## config.mk

```make
export PLATFORM = asap7
export DESIGN_NAME = slot_game_ctrl
export DESIGN_NICKNAME = d
export VERILOG_FILES = /design/src/rtl/slot_pkg.sv /design/src/rtl/slot_reel.sv /design/src/rtl/slot_game_ctrl.sv
export SDC_FILE = /design/constraint.sdc
export NUM_CORES = 1
export LEC_CHECK = 0
export BUFFER_PORTS_ARGS = -buffer_cell BUFx4_ASAP7_75t_R
export CORE_ASPECT_RATIO = 0.7
export CORE_MARGIN = 1.5
export CORE_UTILIZATION = 60
export CORNER = WC
export DETAILED_ROUTE_END_ITERATION = 16
export PLACE_DENSITY = 0.82
export REMOVE_ABC_BUFFERS = 1
export SLEW_MARGIN = 20
export SYNTH_ARGS = -nofsm -noshare
export SYNTH_HDL_FRONTEND = slang
export SYNTH_SLANG_ARGS = --single-unit
export TNS_END_PERCENT = 1
```

## constraint.sdc

```tcl
# times in ps, capacitances in fF
create_clock -name clk -period 3500 [get_ports clk]
set_clock_uncertainty 10 [all_clocks]
set_input_delay 175 -clock clk [delete_from_list [all_inputs] [get_ports clk]]
set_output_delay 175 -clock clk [all_outputs]
set_load 5 [all_outputs]
```

## src/rtl/slot_pkg.sv

```systemverilog
// Shared constants and helpers for the slot-machine game controller.
package slot_pkg;

  // FSM state encodings
  localparam logic [1:0] IDLE     = 2'd0;
  localparam logic [1:0] SPIN     = 2'd1;
  localparam logic [1:0] STOPPING = 2'd2;
  localparam logic [1:0] PAYOUT   = 2'd3;

  localparam int unsigned DEF_PAIR_MULT    = 2;
  localparam int unsigned DEF_JACKPOT_MULT = 50;

  // Clamp an unsigned value to the largest w-bit number.
  function automatic logic [63:0] sat_max(input logic [63:0] v, input int unsigned w);
    logic [63:0] lim;
    lim = (w >= 64) ? '1 : ((64'd1 << w) - 64'd1);
    return (v > lim) ? lim : v;
  endfunction

endpackage

```

## src/rtl/slot_reel.sv

```systemverilog
// One reel: modulo-NUM_SYMBOLS counter stepping by STRIDE, with freeze and freeze-clear.
module slot_reel
#(
  parameter int unsigned NUM_SYMBOLS = 10,
  parameter int unsigned SYM_W       = 4,
  parameter int unsigned STRIDE      = 1
)(
  input  logic             clk,
  input  logic             rst,
  input  logic             adv,
  input  logic             freeze,
  input  logic             clear,
  output logic [SYM_W-1:0] value,
  output logic             frozen
);

  localparam int unsigned SW = SYM_W + 1;
  localparam logic [SW-1:0] STEP_V = SW'(STRIDE % NUM_SYMBOLS);
  localparam logic [SW-1:0] MOD_V  = SW'(NUM_SYMBOLS);

  logic [SW-1:0]    sum_c;
  logic [SYM_W-1:0] next_c;

  // Value and step are both below NUM_SYMBOLS, so one subtraction wraps.
  always_comb begin
    sum_c  = {1'b0, value} + STEP_V;
    next_c = (sum_c >= MOD_V) ? SYM_W'(sum_c - MOD_V) : SYM_W'(sum_c);
  end

  // Freeze takes the value advanced in the same cycle.
  always_ff @(posedge clk) begin
    if (rst) begin
      value  <= '0;
      frozen <= 1'b0;
    end else begin
      if (adv && !frozen) value <= next_c;
      if (freeze)         frozen <= 1'b1;
      else if (clear)     frozen <= 1'b0;
    end
  end

endmodule

```

## src/rtl/slot_game_ctrl.sv

```systemverilog
// Slot-machine game controller: credit balance, bets, reel spin/stop and payout.
// Optional `AUTO_STOP_EN adds AUTO_STOP_TICKS, ending SPIN automatically.
module slot_game_ctrl
  import slot_pkg::*;
#(
  parameter int unsigned NUM_REELS    = 4,
  parameter int unsigned SYM_W        = 4,
  parameter int unsigned NUM_SYMBOLS  = 10,
  parameter int unsigned BAL_W        = 27,
  parameter int unsigned STOP_GAP     = 4,
  parameter int unsigned PAIR_MULT    = DEF_PAIR_MULT,
  parameter int unsigned JACKPOT_MULT = DEF_JACKPOT_MULT
`ifdef AUTO_STOP_EN
  ,
  parameter int unsigned AUTO_STOP_TICKS = 64
`endif
)(
  input  logic                       clk,
  input  logic                       rst,
  input  logic                       tick,
  input  logic                       credit_valid,
  input  logic [BAL_W-1:0]           credit_amt,
  input  logic                       bet_valid,
  input  logic [BAL_W-1:0]           bet_amt,
  input  logic                       stop_req,
  output logic                       bet_reject,
  output logic [NUM_REELS*SYM_W-1:0] reels,
  output logic [NUM_REELS-1:0]       frozen,
  output logic [BAL_W-1:0]           balance,
  output logic                       win_valid,
  output logic [BAL_W-1:0]           win_amt,
  output logic                       busy
);

  localparam int unsigned PW    = BAL_W + 8;
  localparam int unsigned SW    = BAL_W + 2;
  localparam int unsigned GAP_W = $clog2(STOP_GAP + 1);
  localparam int unsigned IDX_W = $clog2(NUM_REELS);

  logic [1:0]       state_q, state_d;
  logic [GAP_W-1:0] gap_q, gap_d, gap_inc;
  logic [IDX_W-1:0] idx_q, idx_d;
  logic [BAL_W-1:0] bet_q, bet_d;
  logic [BAL_W-1:0] balance_d;
  logic             bet_rej_d;

`ifdef AUTO_STOP_EN
  localparam int unsigned AW = $clog2(AUTO_STOP_TICKS + 1);
  logic [AW-1:0] spin_cnt_q, spin_cnt_d;
`endif

  logic                 adv_c;
  logic                 clear_c;
  logic [NUM_REELS-1:0] freeze_c;
  logic                 bet_ok;
  logic                 pay;

  logic [SYM_W-1:0] reel_val [NUM_REELS];
  logic             all_eq;
  logic [PW-1:0]    prod_jack, prod_pair;
  logic [BAL_W-1:0] win_c;
  logic [BAL_W-1:0] credit_add, win_add, bet_sub;
  logic [SW-1:0]    bal_sum;

  // Reel bank: reel i steps by i+1 per tick while not frozen.
  for (genvar i = 0; i < NUM_REELS; i++) begin : g_reel
    slot_reel #(
      .NUM_SYMBOLS (NUM_SYMBOLS),
      .SYM_W       (SYM_W),
      .STRIDE      (i + 1)
    ) u_reel (
      .clk    (clk),
      .rst    (rst),
      .adv    (adv_c),
      .freeze (freeze_c[i]),
      .clear  (clear_c),
      .value  (reel_val[i]),
      .frozen (frozen[i])
    );
    assign reels[i*SYM_W +: SYM_W] = reel_val[i];
  end

  // Payout evaluation on the frozen reels; jackpot outranks pair.
  always_comb begin
    all_eq = 1'b1;
    for (int unsigned i = 1; i < NUM_REELS; i++) begin
      if (reel_val[i] != reel_val[0]) all_eq = 1'b0;
    end
    prod_jack = PW'(bet_q) * PW'(JACKPOT_MULT);
    prod_pair = PW'(bet_q) * PW'(PAIR_MULT);
    if (all_eq)                         win_c = BAL_W'(sat_max(64'(prod_jack), BAL_W));
    else if (reel_val[0] == reel_val[1]) win_c = BAL_W'(sat_max(64'(prod_pair), BAL_W));
    else                                win_c = '0;
  end

  // Next-state and control decode.
  always_comb begin
    state_d   = state_q;
    gap_d     = gap_q;
    idx_d     = idx_q;
    bet_d     = bet_q;
    bet_rej_d = 1'b0;
    bet_ok    = 1'b0;
    pay       = 1'b0;
    clear_c   = 1'b0;
    freeze_c  = '0;
    gap_inc   = gap_q + GAP_W'(1);
    adv_c     = tick && ((state_q == SPIN) || (state_q == STOPPING));
`ifdef AUTO_STOP_EN
    spin_cnt_d = spin_cnt_q;
`endif

    case (state_q)
      IDLE: begin
        if (bet_valid) begin
          if ((bet_amt != '0) && (bet_amt <= balance)) begin
            bet_ok  = 1'b1;
            bet_d   = bet_amt;
            clear_c = 1'b1;
            state_d = SPIN;
`ifdef AUTO_STOP_EN
            spin_cnt_d = '0;
`endif
          end else begin
            bet_rej_d = 1'b1;
          end
        end
      end
      SPIN: begin
        if (stop_req) begin
          state_d = STOPPING;
          gap_d   = '0;
          idx_d   = '0;
        end
`ifdef AUTO_STOP_EN
        else if (tick) begin
          if (spin_cnt_q + AW'(1) == AW'(AUTO_STOP_TICKS)) begin
            state_d = STOPPING;
            gap_d   = '0;
            idx_d   = '0;
          end else begin
            spin_cnt_d = spin_cnt_q + AW'(1);
          end
        end
`endif
      end
      STOPPING: begin
        if (tick) begin
          if (gap_inc == GAP_W'(STOP_GAP)) begin
            freeze_c = NUM_REELS'(1) << idx_q;
            gap_d    = '0;
            idx_d    = idx_q + IDX_W'(1);
            if (idx_q == IDX_W'(NUM_REELS - 1)) state_d = PAYOUT;
          end else begin
            gap_d = gap_inc;
          end
        end
      end
      PAYOUT: begin
        pay     = 1'b1;
        state_d = IDLE;
      end
      default: state_d = IDLE;
    endcase

    // Credit, bet debit and payout merge into one saturated update.
    credit_add = credit_valid ? credit_amt : '0;
    win_add    = pay ? win_c : '0;
    bet_sub    = bet_ok ? bet_amt : '0;
    bal_sum    = SW'(balance) + SW'(credit_add) + SW'(win_add) - SW'(bet_sub);
    balance_d  = BAL_W'(sat_max(64'(bal_sum), BAL_W));
  end

  // State and registered outputs.
  always_ff @(posedge clk) begin
    if (rst) begin
      state_q    <= IDLE;
      gap_q      <= '0;
      idx_q      <= '0;
      bet_q      <= '0;
      balance    <= '0;
      bet_reject <= 1'b0;
      win_valid  <= 1'b0;
      win_amt    <= '0;
      busy       <= 1'b0;
`ifdef AUTO_STOP_EN
      spin_cnt_q <= '0;
`endif
    end else begin
      state_q    <= state_d;
      gap_q      <= gap_d;
      idx_q      <= idx_d;
      bet_q      <= bet_d;
      balance    <= balance_d;
      bet_reject <= bet_rej_d;
      win_valid  <= pay;
      if (pay) win_amt <= win_c;
      busy       <= (state_d != IDLE);
`ifdef AUTO_STOP_EN
      spin_cnt_q <= spin_cnt_d;
`endif
    end
  end

endmodule

```

# After elaboration in Yosys (flattened, before gate mapping)
# Index checks and enable logic that the tools add are counted.
totals:
  reg_bits: 111
  in_bits: 60
  out_inout_bits: 77
  wordCells: 120
classes:
  add_sub_neg: 13
  multipliers: 1
  order_cmp: 8
  eq_ne: 12
  shifts: 1
  mux: 43
  bitwise: 2
  reduce_logical: 23
op_table:
  columns: ["cell", "n"]
  rows:
  - ["2-to-1 mux 27 bit", 8]
  - ["greater-than comparator 33 x 27 -> 1 bit, second input constant", 1]
  - ["multiplier 27 x 5 -> 32 bit, second input constant", 1]
  - ["adder 28 x 27 -> 29 bit", 1]
  - ["greater-than comparator 29 x 27 -> 1 bit, second input constant", 1]
  - ["subtractor 29 x 27 -> 29 bit", 1]
  - ["adder 27 x 27 -> 28 bit", 1]
  - ["greater-than comparator 28 x 27 -> 1 bit, second input constant", 1]
  - ["2-to-1 mux 4 bit", 7]
  - ["less-or-equal comparator 27 bit", 1]
  - ["nonzero test 27 bit", 1]
  - ["greater-or-equal comparator 5 x 4 -> 1 bit, second input constant", 4]
  - ["2-to-1 mux 2 bit", 9]
  - ["subtractor 4 bit, second input constant", 4]
  - ["2-to-1 mux 1 bit", 13]
  - ["!= test 4 bit", 3]
  - ["nonzero test 2 bit", 6]
  - ["adder 4 x 2 -> 5 bit, second input constant", 2]
  - ["2-to-1 mux 3 bit", 3]
  - ["one-hot mux 2 bit (4 select lines)", 1]
  - ["equality test 2 bit, second input constant", 3]
  - ["logical AND 1 bit", 6]
  - ["one-hot mux 3 bit (2 select lines)", 1]
  - ["AND reduction 3 bit", 2]
  - ["other kinds (17)", 22]

# Longest topological paths before layout
# Gate-level depths: netlist of run 1.
logic_depth:
  word_depth: 10
  ltp_mapped: 36
  ltp_nobuf: 32

# Cells and area by module
# Synthesis of run 1 repeated with hierarchy kept, for this count alone.
hier_totals:
  hier_cells: 1647
  area_unflattened_um2: 192.718
modules_own_cells:
  columns: ["module", "instances", "cells_each", "area_per_inst_um2", "seq_area_each_um2"]
  rows:
  - ["slot_game_ctrl", 1, 1538, 178.970, 26.536]
  - ["slot_reel at g_reel[2].u_reel", 1, 32, 4.082, 1.458]
  - ["slot_reel at g_reel[0].u_reel", 1, 31, 3.951, 1.458]
  - ["slot_reel at g_reel[3].u_reel", 1, 25, 2.989, 1.166]
  - ["slot_reel at g_reel[1].u_reel", 1, 21, 2.726, 1.166]

# Worst setup path after synthesis of run 1
# OpenSTA, ideal clock, no wires.
synth_timing:
  path_kind: "register to register"
  start: "register bet_q[2]"
  end: "register balance[1]"
  setup_time_ps: 28.3
  t_arrival_ps: 1646.6
  required_time_ps: 3461.7
  path_slack_ps: 1815.0
  stages_incl_launch_ff: 36
  path_buffers: 4
  synth_period_minus_slack_ps: 1685.0
  cell_sequence: "DFFHQNx1 > BUFx2 > OA21x2 > OR3x1 > NAND2x1 > FAx1 > INVx1 > AO31x2 > AO21x1 > AO21x1 > OA211x2 > OR5x1 > OA211x2 > XNOR2x1 > AND5x2 > BUFx12f > OR2x2 > BUFx3 > OAI21x1 > FAx1 > OR2x2 > FAx1 > INVx1 > MAJx2 > MAJx2 > OA21x2 > OA31x2 > OA21x2 > OA211x2 > OA211x2 > OAI21x1 > AO211x2 > AOI211x1 > AOI21x1 > BUFx2 > OA21x2"
synth_between:
  elab_chain_len: 9
  elab_cells_between_ends: 12
  cone_classes: "add/sub: 2; mul: 1; order compare: 3; mux: 6"
synth_lines:
  columns: ["element", "line_no", "source"]
  rows:
  - ["start, declared", "slot_game_ctrl.sv:43", "logic [BAL_W-1:0] bet_q, bet_d;"]
  - ["start signal, assigned", "slot_game_ctrl.sv:193", "bet_q <= bet_d;"]
  - ["multiplier 27 x 5 -> 32 bit or greater-than comparator 28 x 27 -> 1 bit (tied branches)", "slot_game_ctrl.sv:89, slot_pkg.sv:17", null]
  - ["greater-than comparator 33 x 27 -> 1 bit or 2-to-1 mux 27 bit (tied branches)", "slot_pkg.sv:17", "return (v > lim) ? lim : v;"]
  - ["2-to-1 mux 27 bit, on equally long branches", "slot_pkg.sv:17, slot_game_ctrl.sv:92", null]
  - ["2-to-1 mux 27 bit *", "slot_game_ctrl.sv:91", "if (all_eq) win_c = BAL_W'(sat_max(64'(prod_jack), BAL_W));"]
  - ["2-to-1 mux 27 bit *", "slot_game_ctrl.sv:168", "win_add = pay ? win_c : '0;"]
  - ["adder 28 x 27 -> 29 bit *", "slot_game_ctrl.sv:170", "bal_sum = SW'(balance) + SW'(credit_add) + SW'(win_add) - SW'(bet_sub);"]
  - ["subtractor 29 x 27 -> 29 bit *", "slot_game_ctrl.sv:170", null]
  - ["greater-than comparator 29 x 27 -> 1 bit", "slot_pkg.sv:17", null]
  - ["2-to-1 mux 27 bit *", "slot_pkg.sv:17", null]
  - ["end signal, assigned", "slot_game_ctrl.sv:194", "balance <= balance_d;"]
  - ["end, declared", "slot_game_ctrl.sv:29", "output logic [BAL_W-1:0] balance,"]
# Mark *: on every way between the ends. The rest lies on a longest branch, timed or not.
# A chain may end at the register's enable or synchronous reset.

# Worst setup path after layout of run 1
layout_timing:
  start: "register bet_q[23]"
  end: "register balance[6]"
# Same word-level chain as after synthesis.

==> results.yml, run 1 <==
run_status:
  run_status: "finished, final reports clean"
global_routing:
  grt_overflow: 0
  grt_pass1_wl_um: 6380
  grt_max_degree: 58
  first_global_vias: 12300
  grt.total_usage_pct: 11.7
routing:
  wl_m3_um: 1870
  first_iter_violations: 291
  drt-total-wl_um: 4120
  remaining_drc_errors: 0
  ant_nets: 0
  routedWlPerCell_um: 2.37
  wl_m2_um: 1570
  via_per_inst: 8.04
  wl_m4_um: 570
  firstDrtPassIters: 4
  vias: 14000
  highest_layer: "M5"
timing:
  tightest_slew_ps: 231
  finalSetupTns_ps: 0
  finalSetupViolCount: 0
  worst_slack_ps: 1580
  slew_headroom_pct: 27.7
  fin_crit_ps: 1920
  fmax_mhz: 521
  period_share_pct: 54.8
  final_max_slew_viol_count: 0
  hold_viol: 0
  rsz0062_at_grt: "no"
  fin_hold_ws_ps: 94.3
worst_setup_path:
  r2r_start: "bet_q[23]$_SDFFE_PP0P_"
  critPathLaunch: "bet_q[23]$_SDFFE_PP0P_"
  critPathCaptureType: "register"
  critPathMaxStageDelay_ps: 170
  critical_path_class: "reg2reg"
  cpMaxStageDelayCell: "DFFHQNx1"
  crit_required_ps: 3576
  cp_data_arrival_time_ps: 1996
  crit_end: "balance[6]$_SDFF_PP0_"
  r2r_end: "balance[6]$_SDFF_PP0_"
  start_kind: "register"
  r2r_slack_ps: 1580
  crit_fanout: 16
  ff2ff_path_depth: 31
final_layout:
  fillers: 1545
  syn_to_final_growth_pct: 7.30
  drive_above_1_share_pct: 45.3
  fin_nets: 1739
  layout_common_cells: "INVx1 (188), OA21x2 (145), BUFx4 (143)"
  fin_area_sq_um: 197
  antennaDiodeCount: 0
  fin_util_pct: 65.9
  final_common_cell: "INVx1"
place:
  hpwl_um: 3310
  routabilityCongestion: 0.624
  place_area_sq_um: 194
  portBuffers: 134
  dp_slack_ps: 1574
pwr:
  comb_power_share_pct: 80.4
  p_leak_nw: 2520
  switching_share_pct: 44.5
  power_frac_seq_pct: 15.1
  ir_drop_v: 0.000961
  switchingPower_uw: 162
  internal-power_uw: 200
  p_clk_share_pct: 4.5
  p_per_area_mw_per_mm2: 1850
clock_tree:
  clkSlewWorstSetupHoldPaths_ps: 52
  cts_root_buf: "BUFx4"
  cts_tree: "built"
  clk_latency_ps: 108
  ctsResizeCount: 0
  cts_made_buffers: 9
  postCtsSetupRepairBufs: 0
  ctsHoldBuffers: 0
  ctsHtreeMaxLevel: 3
  cts.sinks: 109
  clock_path_buffers: 2
min_path:
  whs_path_depth: 2
  hold_class: "reg2reg"
floorplanning:
  fp.dieH_um: 17.6
  ioPinCount: 137
  die_x_um: 23.9
  start_util_pct: 61.4
  rows: 53
  core_area_sq_um: 298
  die-area_sq_um: 421
job:
  drv_cap: 0
logic_synthesis:
  syn_area_per_cell_sq_um: 0.118
  synthCells: 1552
  synth_seq_cells: 109
  yosysUniqueCellTypes: 48
  ys_seq_area_share_pct: 17.3
  async_reset_ff_share_pct: 0
  ys_warn_count: 1
  synthFlopType: "DFFHQNx1"
  netlist_area_sq_um: 183
worst max-delay path: cells and delay by family (launching register included):
| kind | cells | cell delay [ps] |
|---|---|---|
| AO/OA/AOI/OAI | 14 | 620 |
| AND/OR/NAND/NOR | 8 | 516 |
| adder cells (fa/ha/maj) | 4 | 276 |
| buffers and inverters | 4 | 221 |
| flip-flops | 1 | 170 |
| XOR/XNOR | 1 | 69 |
state kept, by name (all words and copies together), names as in the netlist:
register and cells:
bet_q 27, win_valid 1, bet_reject 1, idx_q 2, balance 27, win_amt 27
g_reel.u_reel.value 14, g_reel.u_reel.frozen 4, gap_q 3, state_q 2, busy 1
worst min-delay path by stage:
stage	from	endpoint	slack, ps
2_1_floorplan	win_amt[0]$_SDFFE_PP0P_	win_amt[0]$_SDFFE_PP0P_	87
3_3_place_gp	win_amt[26]$_SDFFE_PP0P_	win_amt[26]$_SDFFE_PP0P_	92
3_5_place_dp	win_amt[0]$_SDFFE_PP0P_	win_amt[0]$_SDFFE_PP0P_	92
4_1_cts	win_amt[0]$_SDFFE_PP0P_	win_amt[0]$_SDFFE_PP0P_	93
5_1_grt	win_amt[0]$_SDFFE_PP0P_	win_amt[0]$_SDFFE_PP0P_	97
6_report	win_amt[0]$_SDFFE_PP0P_	win_amt[0]$_SDFFE_PP0P_	94
cells by family after synthesis:
| family | after synthesis | share of synthesized area (%) |
|---|---|---|
| simple gates | 480 | 24.1 |
| fa+ha+maj | 95 | 8.95 |
| flops | 109 | 17.3 |
| compound gates | 437 | 28.2 |
| xor+xnor | 147 | 12.9 |
| buf+inv | 283 | 8.53 |
| other cells | 1 | 0.0239 |
layer usage:
metal | vias to the layer above | track usage (%)
M1 | 5254 | -
M2 | 7517 | 30.1
M3 | 1075 | 21.7
M4 | 116 | 2.93
M5 | 0 | 2.37
M6 | 0 | 0
M7 | - | 0
synthesized netlist by cell type (52+ instances only):
| cell type | instances | share of area [%] |
|---|---|---|
| AND2x2 | 102 | 4.9 |
| AO21x1 | 76 | 3.6 |
| AOI21x1 | 52 | 3.3 |
| BUFx2 | 72 | 2.9 |
| DFFHQNx1 | 109 | 17 |
| FAx1 | 54 | 6.0 |
| INVx1 | 189 | 4.5 |
| NAND2x1 | 90 | 4.3 |
| NOR2x1 | 85 | 4.1 |
| OA21x2 | 145 | 8.1 |
| OR3x1 | 69 | 3.3 |
| XNOR2x2 | 93 | 8.1 |
| XOR2x2 | 52 | 4.6 |
power groups by stage:
stage               clock (mW)  sequential (mW)  combinational, mW
global placement             0           0.0559              0.286
floorplan                    0           0.0543              0.256
finish                  0.0165           0.0548              0.293
CTS                     0.0164           0.0546              0.290
global route            0.0173           0.0554              0.304
detailed placement           0           0.0559              0.289
per-stage QoR:
step           instances  total power, mW
2_1_floorplan       1467            0.310
3_3_place_gp        1718            0.342
3_5_place_dp        1718            0.345
4_1_cts             1734            0.361
5_1_grt             1736            0.377
6_report            1736            0.364
layout make-up:
cell class	instances	area, sq um	area share (%)
clock inverters	7	1.41	0.719
inverters	197	8.76	4.46
repair buffers	147	14.8	7.51
well taps	106	3.09	1.57
tie cells	2	0.0875	0.0445
multi-input cells	1159	136	69.1
clock buffers	9	0.919	0.467
flip-flops and latches	109	31.8	16.2
Power figures use the tool's default switching activity.
==> run 2: changes to the inputs <==
Settings changed: ABC_AREA set to 1, CORE_UTILIZATION 60 to 56, PLACE_DENSITY 0.82 to 0.8.
Clock period 3500 ps to 1730 ps, I/O delays scaled along.
==> results.yml, run 2 <==
run_status:
  run_status: "finished, final reports clean"
floorplanning:
  die-area_sq_um: 502
  rows: 59
  die_x_um: 26.2
  ioPinCount: 137
  fp.dieH_um: 19.2
  core_area_sq_um: 368
  start_util_pct: 57.1
logic_synthesis:
  synth_compound_area_share_pct: 26.9
  ys_warn_count: 1
  synthCells: 1876
  synthXorXnorAreaFrac_pct: 9.56
  synthSimpleGateAreaFrac_pct: 30.0
  syn_area_per_cell_sq_um: 0.112
  async_reset_ff_share_pct: 0
  synth_seq_cells: 109
  synth.most_common_cell: "INVx1"
  yosysUniqueCellTypes: 52
  synth_comb_area_leader: "simple AND/OR/NAND/NOR gates"
  netlist_area_sq_um: 210
  yosys.area.top_type: "DFFHQNx1"
  netlist.area_leader.share_pct: 15.1
  synth_area_leaders: "DFFHQNx1 (15%), AOI21x1 (12%), NAND2x1 (8.3%)"
  ys_seq_area_share_pct: 15.1
  synthAdderAreaFrac_pct: 5.74
  synthFlopType: "DFFHQNx1"
  synth_common_cells: "INVx1 (306), AOI21x1 (222), NAND2x1 (199)"
clock_tree:
  cts.sinks: 109
  ctsResizeCount: 0
  ctsHoldBuffers: 0
  clock_path_buffers: 2
  ctsHtreeMaxLevel: 3
  cts_tree: "built"
  cts_made_buffers: 9
  clkSlewWorstSetupHoldPaths_ps: 37
  postCtsSetupRepairBufs: 0
  cts_root_buf: "BUFx8"
  clk_latency_ps: 89
final_layout:
  syn_to_final_growth_pct: 5.59
  fillers: 1982
  drive_above_1_share_pct: 26.9
  largestRegisters: "balance: 27 flops, bet_q: 27 flops, win_amt: 27 flops"
  fin_util_pct: 60.3
  final_common_cell: "INVx1"
  layout_common_cells: "INVx1 (305), AOI21x1 (222), NAND2x1 (199)"
  antennaDiodeCount: 0
  layout.cells.non_filler: 2082
  fin_nets: 2073
worst_setup_path:
  critical_path_class: "reg2reg"
  crit_fanout: 27
  ff2ff_path_depth: 37
  cp_data_arrival_time_ps: 1701
  r2r_slack_ps: 102
  critPathCaptureType: "register"
  start_kind: "register"
  critPathMaxStageDelay_ps: 162
  path_common_cell: "NAND2x1"
  crit_required_ps: 1803
  critPathLaunch: "bet_q[20]$_SDFFE_PP0P_"
  cpMaxStageDelayCell: "DFFHQNx1"
  r2r_start: "bet_q[20]$_SDFFE_PP0P_"
routing:
  wl_m4_um: 567
  remaining_drc_errors: 0
  wl_m2_um: 1740
  ant_nets: 0
  firstDrtPassIters: 4
  first_iter_violations: 229
  via_per_inst: 7.36
  drt-total-wl_um: 4590
  routedWlPerCell_um: 2.20
  vias: 15300
  wl_m3_um: 2160
timing:
  rsz0062_at_grt: "no"
  slew_headroom_pct: 27.6
  final_max_slew_viol_count: 0
  period_share_pct: 94.1
  fin_crit_ps: 1628
  tightest_slew_ps: 232
  fmax_mhz: 614
  finalSetupViolCount: 0
  hold_viol: 0
min_path:
  hold_class: "in2reg"
  whs_path_depth: 2
  min-delay-start: "rst"
pwr:
  p_per_area_mw_per_mm2: 3300
  p_leak_nw: 2780
  ir_drop_v: 0.00204
global_routing:
  grt.total_usage_pct: 11.2
  first_global_vias: 14400
  grt_max_degree: 47
  grt_pass1_wl_um: 7310
  grt_overflow: 0
place:
  portBuffers: 134
  hpwl_um: 3920
  dp.cells: 2066
  routabilityCongestion: 0.634
job:
  drv_cap: 0
[run 2: layer usage]
metal,GRT usage [%],share of wire (%)
M7,0,0
M6,0,0.13
M5,1.70,2.6
M4,3.51,12
M3,21.9,47
M2,27.4,38
[run 2: final timing paths]
check                          end
min reg2reg  gap_q[2]$_SDFFE_PP0P_
max          balance[2]$_SDFF_PP0_
min          balance[0]$_SDFF_PP0_
max reg2reg  balance[2]$_SDFF_PP0_
[run 2: worst max-delay path, delay by kind of cell, from the launching register on]
family	cells	cell delay, ps
AOI/OAI and AO/OA	11	343
xor gates and xnor gates	1	68
and+or+nand+nor	16	531
adders and majority gates	2	188
DFF	1	162
buffers and inverters	7	284
[run 2: kinds of logic after synthesis]
| family | Yosys count |
|---|---|
| flops | 109 |
| fa+ha+maj | 62 |
| simple gates | 640 |
| xor+xnor | 125 |
| buf+inv | 425 |
| other cells | 1 |
| compound gates | 514 |
[run 2: layout make-up]
| cell class | instances | area [sq um] | share of cell area (%) |
|---|---|---|---|
| Inverter | 351 | 17.0 | 7.67 |
| Clock buffer | 9 | 1.57 | 0.710 |
| Tie cell | 2 | 0.0875 | 0.0394 |
| Clock inverter | 7 | 1.63 | 0.736 |
| Tap cell | 118 | 3.44 | 1.55 |
| Sequential cell | 109 | 31.8 | 14.3 |
| Timing Repair Buffer | 145 | 14.6 | 6.58 |
| Multi-Input combinational cell | 1341 | 152 | 68.4 |
[run 2: where the power goes]
group / switching [mW] / internal (mW) / total, mW
sequential: 0.0191 / 0.0833 / 0.103
clock: 0.0260 / 0.0168 / 0.0428
combinational: 0.318 / 0.266 / 0.586
[run 2: through the flow]
stage | area, sq um | TNS [ps] | hold WS (ps) | power [mW] | setup WS, ps
after detailed placement | 219 | 0 | 70.0 | 0.687 | 135
after global placement | 219 | 0 | 70.6 | 0.681 | 173
after CTS | 222 | 0 | 38.0 | 0.730 | 126
after floorplan | 201 | -2796 | 66.7 | 0.611 | -104
final | 222 | 0 | 38.0 | 0.731 | 102
after global routing | 222 | 0 | 35.3 | 0.759 | 34.8
==> run 3: changes to the inputs <==
Settings changed: CORE_UTILIZATION 56 to 35, PLACE_DENSITY 0.8 to not set, SLEW_MARGIN 20 to not set.
==> results.yml, run 3 (same netlist as run 2, synthesis figures left out) <==
pwr:
  switchingPower_uw: 359
  p_clk_share_pct: 5.7
  power_frac_seq_pct: 14.1
  internal-power_uw: 370
  switching_share_pct: 49.1
  ir_drop_v: 0.00163
  p_per_area_mw_per_mm2: 3270
  comb_power_share_pct: 80.2
  p_leak_nw: 2780
min_path:
  min_to: "balance[0]$_SDFF_PP0_"
  hold_class: "in2reg"
  whs_path_depth: 2
  min-delay-start: "rst"
clock_tree:
  clk_latency_ps: 88
  cts.sinks: 109
  clock_path_buffers: 2
  cts_root_buf: "BUFx8"
  postCtsSetupRepairBufs: 0
  ctsHoldBuffers: 0
  ctsResizeCount: 0
  cts_tree: "built"
  clkSlewWorstSetupHoldPaths_ps: 33
  ctsHtreeMaxLevel: 3
  cts_made_buffers: 9
routing:
  firstDrtPassIters: 3
  ant_nets: 0
  vias: 15500
  routedWlPerCell_um: 2.33
  drt-total-wl_um: 5020
  wl_m4_um: 502
  wl_m3_um: 2240
  first_iter_violations: 246
  via_per_inst: 7.18
  remaining_drc_errors: 0
  wl_m2_um: 2170
final_layout:
  multi_input_area_sq_um: 152
  layout.cells.non_filler: 2156
  fillers: 2931
  seq_area_sq_um: 31.8
  fin_util_pct: 37.7
  largestRegisters: "balance: 27 flops, bet_q: 27 flops, win_amt: 27 flops"
  fin_nets: 2077
  syn_to_final_growth_pct: 6.46
  final_common_cell: "INVx1"
  drive_above_1_share_pct: 27.0
  fin_area_sq_um: 224
  layout_common_cells: "INVx1 (305), AOI21x1 (222), NAND2x1 (199)"
  antennaDiodeCount: 0
timing:
  fin_crit_ps: 1608
  tightest_slew_ps: 226
  slew_headroom_pct: 29.5
  fmax_mhz: 622
  worst_slack_ps: 122
  period_share_pct: 92.9
  final_max_slew_viol_count: 0
  fin_hold_ws_ps: 48.3
  finalSetupViolCount: 0
  hold_viol: 0
  rsz0062_at_grt: "no"
worst_setup_path:
  path_common_cell: "NAND2x1"
  cp_data_arrival_time_ps: 1678
  crit_fanout: 27
  critPathCaptureType: "register"
  crit_required_ps: 1801
  r2r_start: "bet_q[17]$_SDFFE_PP0P_"
  cpMaxStageDelayCell: "DFFHQNx1"
  ff2ff_path_depth: 37
  critPathMaxStageDelay_ps: 162
  critical_path_class: "reg2reg"
  r2r_end: "balance[1]$_SDFF_PP0_"
  start_kind: "register"
  r2r_slack_ps: 122
job:
  drv_cap: 0
floorplanning:
  die-area_sq_um: 759
  start_util_pct: 35.5
  core_area_sq_um: 593
  die_x_um: 32.3
  ioPinCount: 137
  rows: 75
  fp.dieH_um: 23.5
run_status:
  run_status: "finished, final reports clean"
global_routing:
  grt.total_usage_pct: 8.02
  grt_max_degree: 40
  first_global_vias: 14300
  grt_pass1_wl_um: 7790
  grt_overflow: 0
place:
  routabilityCongestion: 0.590
  portBuffers: 134
  hpwl_um: 4300
  dp_slack_ps: 136
  place_area_sq_um: 221
  dp.cells: 2140
-- run 3: cell type report --
cell class              count  share of cell area [%]
tie cells                   2                  0.0391
well taps                 188                    2.45
repair buffers            149                    6.67
clock buffers              13                   0.971
flip-flops and latches    109                    14.2
multi-input cells        1341                    67.8
inverters                 351                    7.61
clock inverters             3                   0.222
-- run 3: per-stage QoR --
| stage | setup TNS [ps] | total power, mW |
|---|---|---|
| final | 0 | 0.732 |
| after global routing | 0 | 0.766 |
| after global placement | 0 | 0.688 |
| after floorplan | -2796 | 0.611 |
| after detailed placement | 0 | 0.691 |
| after CTS | 0 | 0.733 |
-- run 3: worst max-delay path by stage --
stage	cells past startpoint	slack (ps)	end	startpoint
after floorplan	29	-104	balance[0]$_SDFF_PP0_	balance[26]$_SDFF_PP0_
after global placement	36	161	balance[3]$_SDFF_PP0_	bet_q[17]$_SDFFE_PP0P_
after detailed placement	37	136	balance[2]$_SDFF_PP0_	bet_q[17]$_SDFFE_PP0P_
after CTS	37	129	balance[4]$_SDFF_PP0_	bet_q[17]$_SDFFE_PP0P_
after global routing	37	33	balance[9]$_SDFF_PP0_	bet_q[17]$_SDFFE_PP0P_
final	37	122	balance[1]$_SDFF_PP0_	bet_q[17]$_SDFFE_PP0P_
-- run 3: power groups by stage --
stage	Sequential [mW]	Combinational, mW	Clock [mW]
after floorplan	0.103	0.508	0
final	0.103	0.587	0.0418
after CTS	0.103	0.588	0.0428
after global routing	0.104	0.617	0.0444
after detailed placement	0.105	0.586	0
after global placement	0.105	0.583	0
-- run 3: critical path: cells and delay by family (launching register included) --
family                   cells  cell delay [ps]
AO/OA/AOI/OAI               11              351
flip-flops                   1              162
buffers and inverters        7              263
adder cells (fa/ha/maj)      2              185
XOR/XNOR                     1               57
AND/OR/NAND/NOR             16              536
-- run 3: routing by layer --
| metal | up-vias | global-route usage, % | share of wire [%] |
|---|---|---|---|
| M1 | 5988 | - | - |
| M4 | 111 | 2.51 | 10 |
| M3 | 845 | 14.7 | 45 |
| M5 | 0 | 1.31 | 2.3 |
| M6 | 0 | 0 | 0 |
| M7 | - | 0 | 0 |
| M2 | 8537 | 20.6 | 43 |
